==> config.mk <==
export PLATFORM = asap7
export DESIGN_NAME = ecc_job_sequencer
export DESIGN_NICKNAME = d
export VERILOG_FILES = /design/src/rtl/ecc_job_sequencer.sv
export SDC_FILE = /design/constraint.sdc
export NUM_CORES = 1
export LEC_CHECK = 0
export BUFFER_PORTS_ARGS = -buffer_cell BUFx2_ASAP7_75t_R
export CAP_MARGIN = 40
export CORE_MARGIN = 1.2
export CORE_UTILIZATION = 40
export CORNER = BC
export CTS_BUF_LIST = BUFx4_ASAP7_75t_R
export DETAILED_ROUTE_END_ITERATION = 8
export GPL_TIMING_DRIVEN = 0
export SLEW_MARGIN = 20
export SYNTH_ARGS = -nofsm -noshare
export SYNTH_HDL_FRONTEND = slang
export SYNTH_SLANG_ARGS = --single-unit
==> constraint.sdc <==
# times in ps, capacitances in fF
create_clock -name clk -period 910 [get_ports clk]
set_input_delay 182 -clock clk [delete_from_list [all_inputs] [get_ports clk]]
set_output_delay 182 -clock clk [all_outputs]
set_load 0.5 [all_outputs]
==> src/rtl/ecc_job_sequencer.sv <==
`default_nettype none
// ============================================================================
//  Module   : ecc_job_sequencer
//  Purpose  : Queues ECC jobs (encode / decode / full round trip with
//             injected noise), drives one external encoder and one external
//             decoder through each job in order, guards every engine wait
//             with a watchdog, and returns one result per job over a
//             valid/ready handshake. Keeps saturating job and
//             uncorrectable-error counters.
//  Revision : 1.0  initial release
// ----------------------------------------------------------------------------
//  Ports
//    clk, reset                 rising-edge clock, async active-high reset
//    cmd_valid / cmd_ready      command handshake (ready = FIFO has room)
//    cmd_mode                   00 encode, 01 decode, 10 full, 11 illegal
//    cmd_data/width/noise       payload, codeword width, full-mode noise
//    eng_data, eng_width        operands presented to the active engine
//    enc_en / dec_en            engine enables (never both high)
//    enc_done / dec_done        engine completion pulses
//    enc_result / dec_result    engine outputs, dec_num_err decoder status
//    res_valid / res_ready      result handshake
//    res_data, res_num_errors   job result
//    res_status                 00 ok, 01 timeout, 10 illegal
//    stat_jobs, stat_uncorr     saturating accepted-result counters
//    busy                       FSM active or jobs still queued
// ============================================================================
module ecc_job_sequencer #(
    parameter int AMBA_WORD   = 32,
    parameter int DATA_WIDTH  = 32,
    parameter int QUEUE_DEPTH = 4,
    parameter int TIMEOUT     = 64
) (
    input  logic                  clk,
    input  logic                  reset,
    input  logic                  cmd_valid,
    output logic                  cmd_ready,
    input  logic [1:0]            cmd_mode,
    input  logic [DATA_WIDTH-1:0] cmd_data,
    input  logic [AMBA_WORD-1:0]  cmd_width,
    input  logic [DATA_WIDTH-1:0] cmd_noise,
    output logic [DATA_WIDTH-1:0] eng_data,
    output logic [AMBA_WORD-1:0]  eng_width,
    output logic                  enc_en,
    output logic                  dec_en,
    input  logic                  enc_done,
    input  logic                  dec_done,
    input  logic [DATA_WIDTH-1:0] enc_result,
    input  logic [DATA_WIDTH-1:0] dec_result,
    input  logic [1:0]            dec_num_err,
    output logic                  res_valid,
    input  logic                  res_ready,
    output logic [DATA_WIDTH-1:0] res_data,
    output logic [1:0]            res_num_errors,
    output logic [1:0]            res_status,
    output logic [15:0]           stat_jobs,
    output logic [15:0]           stat_uncorr,
    output logic                  busy
);

    localparam int c_PTR_W = $clog2(QUEUE_DEPTH);
    localparam int c_WD_W  = $clog2(TIMEOUT);
    localparam logic [c_PTR_W:0]  c_DEPTH   = (c_PTR_W+1)'(QUEUE_DEPTH);
    localparam logic [c_WD_W-1:0] c_WD_LAST = c_WD_W'(TIMEOUT - 1);

    localparam logic [2:0] c_ST_IDLE     = 3'd0;
    localparam logic [2:0] c_ST_ENC      = 3'd1;
    localparam logic [2:0] c_ST_DEC      = 3'd2;
    localparam logic [2:0] c_ST_FULL_ENC = 3'd3;
    localparam logic [2:0] c_ST_FULL_DEC = 3'd4;
    localparam logic [2:0] c_ST_RESP     = 3'd5;

    localparam logic [1:0] c_STS_OK      = 2'b00;
    localparam logic [1:0] c_STS_TIMEOUT = 2'b01;
    localparam logic [1:0] c_STS_ILLEGAL = 2'b10;

    // ------------------------------------------------------------------
    // Command FIFO
    // ------------------------------------------------------------------
    logic [1:0]            r_fifo_mode  [QUEUE_DEPTH];
    logic [DATA_WIDTH-1:0] r_fifo_data  [QUEUE_DEPTH];
    logic [AMBA_WORD-1:0]  r_fifo_width [QUEUE_DEPTH];
    logic [DATA_WIDTH-1:0] r_fifo_noise [QUEUE_DEPTH];
    logic [c_PTR_W-1:0]    r_wr_ptr;
    logic [c_PTR_W-1:0]    r_rd_ptr;
    logic [c_PTR_W:0]      r_count;

    logic                  w_push;
    logic                  w_pop;

    // A full FIFO still takes a command when the head leaves in the same cycle.
    assign cmd_ready = (r_count != c_DEPTH) || w_pop;
    assign w_push    = cmd_valid && cmd_ready;

    always_ff @(posedge clk) begin
        if (w_push) begin
            r_fifo_mode[r_wr_ptr]  <= cmd_mode;
            r_fifo_data[r_wr_ptr]  <= cmd_data;
            r_fifo_width[r_wr_ptr] <= cmd_width;
            r_fifo_noise[r_wr_ptr] <= cmd_noise;
        end
    end

    always_ff @(posedge clk or posedge reset) begin
        if (reset) begin
            r_wr_ptr <= '0;
            r_rd_ptr <= '0;
            r_count  <= '0;
        end else begin
            if (w_push) r_wr_ptr <= r_wr_ptr + 1'b1;
            if (w_pop)  r_rd_ptr <= r_rd_ptr + 1'b1;
            case ({w_push, w_pop})
                2'b10:   r_count <= r_count + 1'b1;
                2'b01:   r_count <= r_count - 1'b1;
                default: r_count <= r_count;
            endcase
        end
    end

    // ------------------------------------------------------------------
    // Job sequencing FSM
    // ------------------------------------------------------------------
    logic [2:0]            r_state;
    logic [2:0]            w_next_state;
    logic [DATA_WIDTH-1:0] r_job_data;
    logic [AMBA_WORD-1:0]  r_job_width;
    logic [DATA_WIDTH-1:0] r_job_noise;
    logic [DATA_WIDTH-1:0] r_mid;       // noisy codeword between full-mode phases
    logic [c_WD_W-1:0]     r_wdog;
    logic [DATA_WIDTH-1:0] r_res_data;
    logic [1:0]            r_res_nerr;
    logic [1:0]            r_res_status;
    logic [15:0]           r_stat_jobs;
    logic [15:0]           r_stat_uncorr;

    logic                  w_wd_expired;
    logic                  w_load_res;
    logic                  w_load_mid;
    logic [DATA_WIDTH-1:0] w_res_data;
    logic [1:0]            w_res_nerr;
    logic [1:0]            w_res_status;
    logic                  w_accept;

    assign w_wd_expired = (r_wdog == c_WD_LAST);
    assign w_accept     = (r_state == c_ST_RESP) && res_ready;

    always_ff @(posedge clk or posedge reset) begin
        if (reset) r_state <= c_ST_IDLE;
        else       r_state <= w_next_state;
    end

    // Done pulses are only looked at in the state waiting for them, and
    // they take priority over an expiring watchdog.
    always_comb begin
        w_next_state = r_state;
        w_pop        = 1'b0;
        w_load_res   = 1'b0;
        w_load_mid   = 1'b0;
        w_res_data   = '0;
        w_res_nerr   = 2'b00;
        w_res_status = c_STS_OK;
        enc_en       = 1'b0;
        dec_en       = 1'b0;
        eng_data     = '0;
        eng_width    = '0;
        res_valid    = 1'b0;
        case (r_state)
            c_ST_IDLE: begin
                if (r_count != '0) begin
                    w_pop = 1'b1;
                    case (r_fifo_mode[r_rd_ptr])
                        2'b00:   w_next_state = c_ST_ENC;
                        2'b01:   w_next_state = c_ST_DEC;
                        2'b10:   w_next_state = c_ST_FULL_ENC;
                        default: begin
                            w_next_state = c_ST_RESP;
                            w_load_res   = 1'b1;
                            w_res_status = c_STS_ILLEGAL;
                        end
                    endcase
                end
            end
            c_ST_ENC, c_ST_FULL_ENC: begin
                enc_en    = 1'b1;
                eng_data  = r_job_data;
                eng_width = r_job_width;
                if (enc_done) begin
                    if (r_state == c_ST_ENC) begin
                        w_next_state = c_ST_RESP;
                        w_load_res   = 1'b1;
                        w_res_data   = enc_result;
                    end else begin
                        w_next_state = c_ST_FULL_DEC;
                        w_load_mid   = 1'b1;
                    end
                end else if (w_wd_expired) begin
                    w_next_state = c_ST_RESP;
                    w_load_res   = 1'b1;
                    w_res_status = c_STS_TIMEOUT;
                end
            end
            c_ST_DEC, c_ST_FULL_DEC: begin
                dec_en    = 1'b1;
                eng_data  = (r_state == c_ST_DEC) ? r_job_data : r_mid;
                eng_width = r_job_width;
                if (dec_done) begin
                    w_next_state = c_ST_RESP;
                    w_load_res   = 1'b1;
                    w_res_data   = dec_result;
                    w_res_nerr   = dec_num_err;
                end else if (w_wd_expired) begin
                    w_next_state = c_ST_RESP;
                    w_load_res   = 1'b1;
                    w_res_status = c_STS_TIMEOUT;
                end
            end
            c_ST_RESP: begin
                res_valid = 1'b1;
                if (res_ready) w_next_state = c_ST_IDLE;
            end
            default: w_next_state = c_ST_IDLE;
        endcase
    end

    // ------------------------------------------------------------------
    // Job registers, watchdog, result and statistics
    // ------------------------------------------------------------------
    always_ff @(posedge clk or posedge reset) begin
        if (reset) begin
            r_job_data    <= '0;
            r_job_width   <= '0;
            r_job_noise   <= '0;
            r_mid         <= '0;
            r_wdog        <= '0;
            r_res_data    <= '0;
            r_res_nerr    <= 2'b00;
            r_res_status  <= c_STS_OK;
            r_stat_jobs   <= '0;
            r_stat_uncorr <= '0;
        end else begin
            if (w_pop) begin
                r_job_data  <= r_fifo_data[r_rd_ptr];
                r_job_width <= r_fifo_width[r_rd_ptr];
                r_job_noise <= r_fifo_noise[r_rd_ptr];
            end
            if (w_load_mid) r_mid <= enc_result ^ r_job_noise;
            if (w_load_res) begin
                r_res_data   <= w_res_data;
                r_res_nerr   <= w_res_nerr;
                r_res_status <= w_res_status;
            end
            // Restart on every state change so each engine phase gets a full budget.
            if (w_next_state != r_state)
                r_wdog <= '0;
            else if (r_state == c_ST_ENC || r_state == c_ST_DEC ||
                     r_state == c_ST_FULL_ENC || r_state == c_ST_FULL_DEC)
                r_wdog <= r_wdog + 1'b1;
            if (w_accept) begin
                if (r_stat_jobs != 16'hFFFF) r_stat_jobs <= r_stat_jobs + 16'd1;
                if (r_res_nerr == 2'd2 && r_stat_uncorr != 16'hFFFF)
                    r_stat_uncorr <= r_stat_uncorr + 16'd1;
            end
        end
    end

    assign res_data       = r_res_data;
    assign res_num_errors = r_res_nerr;
    assign res_status     = r_res_status;
    assign stat_jobs      = r_stat_jobs;
    assign stat_uncorr    = r_stat_uncorr;
    assign busy           = (r_state != c_ST_IDLE) || (r_count != '0);

endmodule
`default_nettype wire
# [After elaboration in Yosys (flattened, before gate mapping)]
# Memories as Yosys holds them, arrays and structs flattened. A register that Yosys moved wholly into a read port is not among the register bits.
# Index checks and enable logic that the tools add are counted.
[totals] wordCells=101 n_memories=4 ff_bits=116 inputBits=170 mem_bits_rw=392 out_inout_bits=137
[mem_list] name="r_fifo_data" depth=4 word_bits=32 rd=1 rd_clocked_by_memory_dff=1 wr=1 line_no="80" source="logic [DATA_WIDTH-1:0] r_fifo_data [QUEUE_DEPTH];"
[mem_list] name="r_fifo_noise" depth=4 word_bits=32 rd=1 rd_clocked_by_memory_dff=1 wr=1 line_no="82" source="logic [DATA_WIDTH-1:0] r_fifo_noise [QUEUE_DEPTH];"
[mem_list] name="r_fifo_width" depth=4 word_bits=32 rd=1 rd_clocked_by_memory_dff=1 wr=1 line_no="81" source="logic [AMBA_WORD-1:0] r_fifo_width [QUEUE_DEPTH];"
[mem_list] name="r_fifo_mode" depth=4 word_bits=2 rd=1 rd_clocked_by_memory_dff=0 wr=1 line_no="79" source="logic [1:0] r_fifo_mode [QUEUE_DEPTH];"
[classes] mux=43 n_addsub=7 eq_ne=15 bitwise=1 reduce_logical=20
[op_table] op="$mux 32" count=5
[op_table] op="$pmux 32 s2" count=2
[op_table] op="$add 16x1->16 const B" count=2
[op_table] op="$ne 16x16->1 const B" count=2
[op_table] op="$xor 32x32->32" count=1
[op_table] op="$mux 1" count=19
[op_table] op="$mux 3" count=5
[op_table] op="$mux 6" count=2
[op_table] op="$pmux 3 s4" count=1
[op_table] op="$mux 2" count=5
[op_table] op="$pmux 3 s3" count=1
[op_table] op="$add 6x1->6 const B" count=1
[op_table] op="$eq 2x2->1 const B" count=3
[op_table] op="$eq 3x2->1 const B" count=2
[op_table] op="$eq 3x3->1 const B" count=2
[op_table] op="$eq 6x6->1 const B" count=1
[op_table] op="$pmux 2 s3" count=1
[op_table] op="$pmux 3 s2" count=1
[op_table] op="$reduce_bool 3->1" count=2
[op_table] op="$logic_or 1x1->1" count=5
[op_table] op="$add 2x1->2 const B" count=2
[op_table] op="$eq 2x1->1 const B" count=2
[op_table] op="$reduce_and 2->1" count=2
[op_table] op="$reduce_bool 2->1" count=2
[op_table] op="other kinds (12)" count=15

# [Logic depth before layout (Yosys ltp)]
# Gate-level depths: netlist of run 1.
[depth] ltp_word=7 depth_mapped=11 ltp_nobuf=7

# [Worst setup path before layout of run 1]
# No wires, ideal clock.
[synth_path] path_kind="input -> register" startpoint="in res_ready" endpoint="reg r_stat_uncorr[11] (netlist: stat_uncorr[11])" required_time_ps=895.3 setup_ps=14.7 arrival_ps=334.3 path_slack_ps=561.0 cell_stages=6 path_cell_list="INVx1 > OR4x1 > OR3x1 > OR3x1 > OR5x1 > XNOR2x2"
[synth_via] elab_chain_len=2
[synth_lines] element="start, declared" line_no="51" source="input logic res_ready,"
[synth_lines] element="$logic_and 1x1->1" line_no="144" source="assign w_accept = (r_state == c_ST_RESP) && res_ready;"
[synth_lines] element="$reduce_and 2->1 (no line)"
[synth_lines] element="end signal, assigned" line_no="260" source="r_stat_uncorr <= r_stat_uncorr + 16'd1;"
[synth_lines] element="end, declared" line_no="133" source="logic [15:0] r_stat_uncorr;"
# No other way between the ends.
# A chain may end at the register's enable or synchronous reset.

# [Worst setup path after layout of run 1]
[layout_path] startpoint="reg r_state[2]" endpoint="out eng_width[30]"
[layout_via] elab_chain_len=3 elab_cells_between_ends=6
[layout_lines] element="start, declared" line_no="122" source="logic [2:0] r_state;"
[layout_lines] element="start signal, assigned" line_no="147" source="if (reset) r_state <= c_ST_IDLE;"
[layout_lines] element="start signal, assigned" line_no="148" source="else r_state <= w_next_state;"
[layout_lines] element="$eq 3x1->1, or another cell as far along" line_no="166" source="case (r_state)"
[layout_lines] element="$reduce_or 4->1 (no line) (*)"
[layout_lines] element="$mux 32 (*)" line_no="166"
[layout_lines] element="end, declared" line_no="42" source="output logic [AMBA_WORD-1:0] eng_width,"
# Every way passes the cells marked *; elsewhere a longest branch is shown, timed or not.

==> metrics.cfg, run 1 <==
[clocking]
cts_tree=built
cts_resized=0
insertion_delay_ps=86
ctsHoldBuffers=0
numCtsBuffers=106
cts_buffer_depth=3
post-cts-setup-buffers=0
h-tree-depth=3
clock-root-buffer=BUFx4
cts.clk_slew.worst_paths_ps=14
cts.sinks=604

[detailed_routing]
first_pass_iters=4
via_count=28600
drc_errors=0
ant_nets=0
route.detailed.wl_per_inst_um=3.01
vias_per_cell=7.59
wl_um=11300
drt_iter0_drc=670

[grt]
gr-total-overflow=0
grt_start_max_net_pins=45
globalRoutem2Util_pct=26.4
grt.busiest_layer=M2
grt_pass1_wl_um=16200
grtUsageTotal_pct=11.4
m3_usage_pct=22.6
grt_pass1_vias=26100
grt_use_m4_pct=3.36

[setup_path]
crit_path_end_kind=output port
crit_chain=BUFx6f -> INVx1 -> XNOR2x2 -> BUFx2 -> NOR2x1 -> BUFx2
rr_worst_depth=11
r2r-start=r_state[0]$_DFF_PP0_
path_max_fanout=10
crit_family=buffers and inverters
critPathBufInv=4
crit_top_cell=BUFx2
cp_slowest_stage_delay_ps=48
rrSetupSlack_ps=629
cp_data_arrival_time_ps=305
crit_end=eng_width[30]
required_ps=728
start_kind=flop
crit_type=reg -> out
startpoint=r_state[2]$_DFF_PP0_
worstSetupPathDepth=6
slowest_stage=XNOR2x2
r2r_end=r_fifo_data[2][16]$_DFFE_PP_

[timing]
tightest_slew_ps=126
finalCritPeriodShare_pct=53.5
maxSlewViolCount=0
fin_tns_setup_ps=0
finalSetupViolCount=0
max_freq_ghz=2.05
period_needed_ps=487
hold_slack_ps=39.8
finClkSkew_ps=6.70
setup_ws_ps=423
max_slew_margin_pct=60.5
hold_viol=0
rsz0062_at_grt=false

[floorplanning]
ios=307
die_width_um=34.1
core-area_um2=989
fp.dieH_um=34.1
start_util_pct=40.5
die_area_um2=1160
placementRows=116

[synthesis]
synth.distinct_cells=40
synth_area_per_cell_um2=0.145
synth_top_area_cell=DFFHQNx1
synthFlopType=DFFHQNx1
async_flop_share_pct=35.1
postSynthCellCount=2765
synth-seq-cells=604
synth_warnings=1
syn-cell-area_um2=401
synth_top_area_share_pct=28.5
netlist_top_cells_area=DFFHQNx1 (28%), DFFASRHQNx1 (20%), NOR2x1 (12%)
seq_area_frac_synth_pct=48.5

[power]
leakagePower_nw=249
ir_worst_vdd_mv=3.14
power_mw=5.86
power_density_nw_per_um2=12700

[finish]
drive_above_1_share_pct=32.5
area_growth_pct=15.1
fill_cells=5071
nets=3565
diodes=0

[hold_path]
worstHoldPathType=reg -> reg

[run_status]
status=completed

[flow_run]
cap_violations=0

[placed_design]
port_buffers=306
gp_congestion=0.590
detailed_place_hpwl_um=8400
dpl_worst_slack_ps=508

## worst min-delay path by stage
stage	startpoint	endpoint	slack (ps)	depth (start not counted)
3_5_place_dp	res_status[1]$_DFFE_PP0P_	res_status[1]$_DFFE_PP0P_	40	1
3_3_place_gp	res_status[1]$_DFFE_PP0P_	res_status[1]$_DFFE_PP0P_	38	1
5_1_grt	res_status[1]$_DFFE_PP0P_	res_status[1]$_DFFE_PP0P_	41	1
2_1_floorplan	res_status[1]$_DFFE_PP0P_	res_status[1]$_DFFE_PP0P_	37	1
6_report	res_status[0]$_DFFE_PP0P_	res_status[0]$_DFFE_PP0P_	40	1
4_1_cts	res_status[0]$_DFFE_PP0P_	res_status[0]$_DFFE_PP0P_	40	1
## per-stage QoR
stage | cell area, um^2 | std cells | utilization [%]
after detailed placement | 443 | 3578 | 44.8
after floorplan | 410 | 2976 | -
final | 462 | 3774 | 46.6
after global routing | 462 | 3774 | 46.6
after global placement | 441 | 3573 | 44.6
after CTS | 462 | 3774 | 46.6
## routing by layer
metal	wire length [um]	share of wire [%]	up-vias
M7	0	0	-
M6	0	0	2
M5	629	5.5	6
M4	1150	10	365
M3	5280	47	1875
M2	4280	38	16000
M1	-	-	10400
## flip-flops by register name, indices dropped and copies added (netlist names), 6 cells and up
name          cells
r_fifo_data     128
r_fifo_mode       8
r_fifo_noise    128
r_fifo_width    128
r_job_data       32
r_job_noise      32
r_job_width      32
r_mid            32
r_wdog            6
res_data         32
stat_jobs        16
stat_uncorr      16
## synthesized netlist by cell type (73+ instances only)
cell type,number
BUFx2,135
DFFHQNx1,392
OA211x2,75
AND2x2,145
NOR2x1,561
AO221x1,99
AOI21x1,100
INVx1,145
AO21x2,100
DFFASRHQNx1,212
AO21x1,402
NAND2x1,73
## layout make-up
class,count,area (um^2),share of cell area [%]
Tap cell,291,8.49,1.84
Multi-Input combinational cell,1809,180,39.1
Clock inverter,29,1.71,0.370
Clock buffer,167,17.0,3.69
Inverter,146,6.44,1.40
Timing Repair Buffer,311,23.9,5.18
Tie cell,212,9.27,2.01
Sequential cell,604,195,42.2
Buffer,205,19.6,4.24
## worst register-to-register path, stage by stage, from the launching register on
cell and delay, ps:
DFFASRHQNx1 43, BUFx6f 19, AND3x4 24, OR4x1 33, BUFx3 16, AND2x2 18, AND3x1 14, BUFx3 19
BUFx12f 20, BUFx12f 39, NOR2x1 14, AO21x2 13
## cells in the final DEF, fill, tap and decap left out, types with 10 or more instances in the layout
master / Yosys / layout
AND2x2: 145 / 145
AND3x1: 11 / 11
AO21x1: 402 / 402
AO21x2: 100 / 100
AO221x1: 99 / 99
AOI21x1: 100 / 100
BUFx12f: 12 / 12
BUFx2: 135 / 441
BUFx3: 27 / 27
BUFx4: 0 / 167
BUFx4f: 10 / 10
BUFx6f: 21 / 21
DFFASRHQNx1: 212 / 212
DFFHQNx1: 392 / 392
INVx1: 145 / 146
INVx2: 0 / 24
NAND2x1: 73 / 73
NOR2x1: 561 / 561
OA211x2: 75 / 75
OAI21x1: 38 / 38
OAI22x1: 32 / 32
OR2x2: 19 / 19
OR3x1: 47 / 47
OR4x1: 14 / 14
TIEHIx1: 1 / 212
XNOR2x2: 62 / 62
## kinds of logic after synthesis
logic type | count (synthesis) | synth area share [%]
compound gates | 861 | 22.9
xor+xnor | 66 | 2.64
buf+inv | 351 | 6.48
flops | 604 | 48.5
other cells | 1 | 0.0109
simple gates | 882 | 19.5
## power by group
part | switching [mW] | internal [mW] | total (mW)
sequential | 0.434 | 1.85 | 2.29
clock | 0.385 | 0.441 | 0.826
combinational | 1.34 | 1.41 | 2.75
total | 2.16 | 3.70 | 5.86
(Power assumes the default switching activity.)
==> run 2, diff against run 1 <==
==> constraint.sdc (replaced) <==
# times in ps, capacitances in fF
create_clock -name clk -period 470 [get_ports clk]
set_input_delay 94 -clock clk [delete_from_list [all_inputs] [get_ports clk]]
set_output_delay 94 -clock clk [all_outputs]
set_load 0.5 [all_outputs]
==> run 2 against run 1 <==
  * First-iteration DRC count is 13% lower
  * Worst setup slack worse by 350 ps
  * Worst hold slack worse by 30 ps
  * Die area stayed put
  * Power is 93% higher
  * Wire length is 0.45% lower
  * Largest power group unchanged
  * Final cell count is 0.11% lower
  * Non-clock buffer count is 2 lower
  * Sequential cell count stayed put
  * Critical path type unchanged
  * Sequential power is 93% higher
  * Critical path depth stayed put
==> metrics.cfg, run 2 (synthesis gave the netlist of run 1 again) <==
[run_status]
status=completed

[clocking]
insertion_delay_ps=86
clock-root-buffer=BUFx4
post-cts-setup-buffers=0
cts.sinks=604
numCtsBuffers=105
cts_tree=built
cts.clk_slew.worst_paths_ps=14
ctsHoldBuffers=0
cts_resized=0
h-tree-depth=3
cts_buffer_depth=3

[setup_path]
start_kind=flop
crit_top_cell=BUFx2
critPathBufInv=4
worstSetupPathDepth=6
crit_chain=BUFx6f -> INVx1 -> XNOR2x2 -> BUFx2 -> NOR2x1 -> BUFx2
cp_slowest_stage_delay_ps=48
crit_path_end_kind=output port
cp_data_arrival_time_ps=301
slowest_stage=XNOR2x2
required_ps=376
rr_worst_depth=11
path_max_fanout=10
crit_family=buffers and inverters
crit_type=reg -> out

[timing]
finClkSkew_ps=6.19
max_slew_margin_pct=51.8
maxSlewViolCount=0
max_freq_ghz=2.53
tightest_slew_ps=154
finalSetupViolCount=0
rsz0062_at_grt=false
fin_tns_setup_ps=0
hold_viol=0
finalCritPeriodShare_pct=84.0
period_needed_ps=395

[power]
power_density_nw_per_um2=24600
power_mw=11.3
ir_worst_vdd_mv=5.24
leakagePower_nw=248

[finish]
drive_above_1_share_pct=32.3
final_core_utilization_pct=46.6
fill_cells=5043
mostFrequentLayoutCells=NOR2x1 (561), BUFx2 (441), AO21x1 (402)
fin_cells=3770
reg_top3=r_fifo_data (128), r_fifo_noise (128), r_fifo_width (128)
multi_input_area_um2=180
nets=3562
diodes=0
regArea_um2=195
area_growth_pct=14.9
final_common_cell=NOR2x1

[grt]
grt_start_max_net_pins=80
grt_pass1_wl_um=16200
grtUsageTotal_pct=11.4
gr-total-overflow=0
grt_pass1_vias=26100

[detailed_routing]
wl_um=11300
ant_nets=0
drc_errors=0
wl_m4_um=1250
drt_iter0_drc=586
first_pass_iters=5
vias_per_cell=7.55
m3WireLength_um=5150
via_count=28500
m2_length_um=4260
route.detailed.wl_per_inst_um=3.00

[floorplanning]
ios=307
die_width_um=34.1
fp.dieH_um=34.1
start_util_pct=40.5
die_area_um2=1160
placementRows=116
core-area_um2=989

[placed_design]
detailed_place_hpwl_um=8360
port_buffers=306
dp_cells=3576
gp_congestion=0.593

[hold_path]
worstHoldPathType=in -> async

[flow_run]
cap_violations=0

## run 2: changes by cell type in the layout (fill, tap and decap cells not counted)
cell / change
BUFx16f: -2
BUFx4: +2
INVx1: +4
INVx2: -9
INVx3: -3
INVx4: +3
INVx6: +1
## run 2: final timing paths
kind                                                 endpoint                       from  slack [ps]
worst max-delay path                             eng_width[7]       r_state[2]$_DFF_PP0_          75
worst min-delay path               r_job_data[15]$_DFFE_PP0P_                      reset          10
worst max register to register   r_fifo_data[2][13]$_DFFE_PP_       r_state[0]$_DFF_PP0_         186
worst min register to register      res_status[0]$_DFFE_PP0P_  res_status[0]$_DFFE_PP0P_          39
max in group asynchronous          r_job_noise[5]$_DFFE_PP0P_                      reset         327
min in group clk                res_num_errors[0]$_DFFE_PP0P_             dec_num_err[0]          23
## run 2: layout make-up
type | count | area share (%)
sequential | 604 | 42.2
tap | 291 | 1.84
buffer | 205 | 4.25
clock inverter | 25 | 0.319
tie | 212 | 2.01
inverter | 146 | 1.41
clock buffer | 169 | 3.74
multi-input combinational | 1809 | 39.1
timing repair buffer | 309 | 5.05
## run 2: per-stage QoR
step	setup slack (ps)	area, um^2	hold WS [ps]
floorplan	180	410	36.9
global route	54.6	461	1.10
detailed placement	162	442	39.5
CTS	66.6	461	3.32
global placement	60.2	441	38.4
finish	75.4	461	9.83
## run 2: worst register-to-register path, delay by kind of cell (launching register included)
family	cells	stage delay (ps)
buffers and inverters	5	116
flip-flops	1	43
AO/OA/AOI/OAI	1	13
AND/OR/NAND/NOR	5	103
## run 2: power by group
group	switching [mW]	leakage [nW]	internal, mW	total, mW
Sequential	0.838	85.6	3.59	4.43
Clock	0.740	13.7	0.861	1.60
Combinational	2.58	149	2.73	5.30
Total	4.16	248	7.18	11.3
## run 2: per-layer routing
metal  global-route usage (%)  vias to the layer above
M2                       26.4                    15900
M7                          0                        -
M4                       3.63                      358
M5                       4.12                        6
M1                          -                    10400
M3                       22.1                     1869
M6                          0                        0
==> run 3, diff against run 2 <==
==> constraint.sdc (replaced) <==
# times in ps, capacitances in fF
create_clock -name clk -period 334 [get_ports clk]
set_input_delay 66.8 -clock clk [delete_from_list [all_inputs] [get_ports clk]]
set_output_delay 66.8 -clock clk [all_outputs]
set_load 0.5 [all_outputs]
==> run 3 against run 2 <==
  * Worst setup slack got worse by 72 ps
  * Wire length up 1.6%
  * Final cell count up 4.9%
  * Largest cell class unchanged
==> metrics.cfg, run 3 (synthesis gave the netlist of run 1 again) <==
[clocking]
insertion_delay_ps=86
cts_tree=built
clock-root-buffer=BUFx4
h-tree-depth=3
numCtsBuffers=105
cts.clk_slew.worst_paths_ps=14
cts_buffer_depth=3
cts.sinks=604

[power]
ir_worst_vdd_mv=7.42
comb_power_share_pct=48.1
p_switching_mw=5.99
p_int_mw=10.4
swShare_pct=36.6
p_clk_share_pct=13.8
p_seq_share_pct=38.1
leakagePower_nw=258
power_mw=16.3
power_density_nw_per_um2=34400

[timing]
finalSetupViolCount=0
tightest_slew_ps=160
max_freq_ghz=3.03
finClkSkew_ps=6.34
max_slew_margin_pct=50.1
finalCritPeriodShare_pct=98.9
hold_viol=0
period_needed_ps=330
maxSlewViolCount=0
rsz0062_at_grt=true

[setup_path]
cp_data_arrival_time_ps=264
path_max_fanout=5
crit_path_end_kind=output port
slowest_stage=DFFASRHQNx1
crit_chain=BUFx6f -> NAND2x2 -> XNOR2x2 -> BUFx6f -> BUFx6f -> NOR2x2 -> BUFx2
required_ps=267
crit_family=buffers and inverters
critPathBufInv=4
crit_top_cell=BUFx6f
crit_type=reg -> out
cp_slowest_stage_delay_ps=47
start_kind=flop

[finish]
final_common_cell=BUFx2
fill_cells=5054
fin_cells=3953
mostFrequentLayoutCells=BUFx2 (601), NOR2x1 (556), AO21x1 (402)
area_growth_pct=18.6
diodes=0
drive_above_1_share_pct=35.9
reg_top3=r_fifo_data (128), r_fifo_noise (128), r_fifo_width (128)
nets=3745

[floorplanning]
placementRows=116
die_area_um2=1160
core-area_um2=989
start_util_pct=40.5
ios=307
fp.dieH_um=34.1
die_width_um=34.1

[detailed_routing]
drt_iter0_drc=585
via_count=29500
ant_nets=0
vias_per_cell=7.45
wl_um=11500
drc_errors=0
route.detailed.wl_per_inst_um=2.90
first_pass_iters=4

[placed_design]
gp_congestion=0.593
port_buffers=306
detailed_place_hpwl_um=8360
dp_cells=3576

[grt]
globalRoutem2Util_pct=27.4
grt.busiest_layer=M2
grt_pass1_wl_um=16500
grt_start_max_net_pins=80
grtUsageTotal_pct=11.6
grt_use_m4_pct=2.97
grt_pass1_vias=27000
gr-total-overflow=0
m3_usage_pct=23.1

[hold_path]
worstHoldPathType=in -> reg

[run_status]
status=completed

[flow_run]
cap_violations=0

run 3: changes by cell type in the layout (fill, tap and decap cells not counted), sizes merged:
cell  previous run  this run
BUF            683       866
run 3: timing repair:
item	CTS	global route
endpoints found under the setup margin	61	61
hold buffers	168	3
cloned	3	0
setup buffers	10	1
pin swaps	1	1
endpoints found under the hold margin	429	5
resized for setup	27	14
run 3: tightest hold or removal path: stages:
cell    delay [ps]
BUFx2           11
BUFx2           13
AO21x1          15
run 3: worst paths after layout:
kind / start / to / slack, ps / cells after the start
max in group asynchronous: reset / r_job_noise[5]$_DFFE_PP0P_ / 186 / 7
min in group asynchronous: reset / r_job_data[17]$_DFFE_PP0P_ / 18 / 5
worst min register to register: res_status[0]$_DFFE_PP0P_ / res_status[0]$_DFFE_PP0P_ / 39 / 1
worst min-delay path: dec_num_err[0] / res_num_errors[0]$_DFFE_PP0P_ / 8 / 3
worst max-delay path: r_state[1]$_DFF_PP0_ / eng_width[9] / 4 / 7
worst max register to register: r_state[1]$_DFF_PP0_ / res_data[6]$_DFFE_PP0P_ / 27 / 12
run 3: metal layers:
layer | vias to the layer above | routed length (um)
M3 | 1955 | 5400
M1 | 10700 | -
M7 | - | 0
M4 | 377 | 1160
M5 | 6 | 501
M2 | 16400 | 4420
M6 | 0 | 1
run 3: cell type report:
type | instances | area [um^2] | share of cell area [%]
buffer | 204 | 20.0 | 4.21
clock buffer | 169 | 17.2 | 3.63
clock inverter | 25 | 1.47 | 0.310
inverter | 146 | 6.52 | 1.37
multi-input combinational | 1809 | 181 | 38.0
sequential | 604 | 195 | 40.9
tap | 291 | 8.49 | 1.78
tie | 212 | 9.27 | 1.95
timing repair buffer | 493 | 37.2 | 7.81
run 3: power groups by stage:
stage | Sequential, mW | Combinational [mW] | Clock (mW)
global route | 6.30 | 8.18 | 2.37
floorplan | 6.11 | 6.10 | 0
CTS | 6.23 | 7.82 | 2.27
detailed placement | 6.31 | 7.44 | 0
global placement | 6.30 | 7.38 | 0
finish | 6.23 | 7.85 | 2.26
run 3: stage by stage:
step	utilization [%]	setup WS, ps	TNS, ps	hold slack (ps)	cell area (um^2)
2_1_floorplan	-	71.0	0	36.9	410
3_3_place_gp	44.6	-48.6	-6563	38.4	441
3_5_place_dp	44.7	53.0	0	39.5	442
4_1_cts	48.0	0.606	0	0.919	475
5_1_grt	48.1	-9.92	-209	0.131	476
6_report	48.1	3.52	0	8.30	476
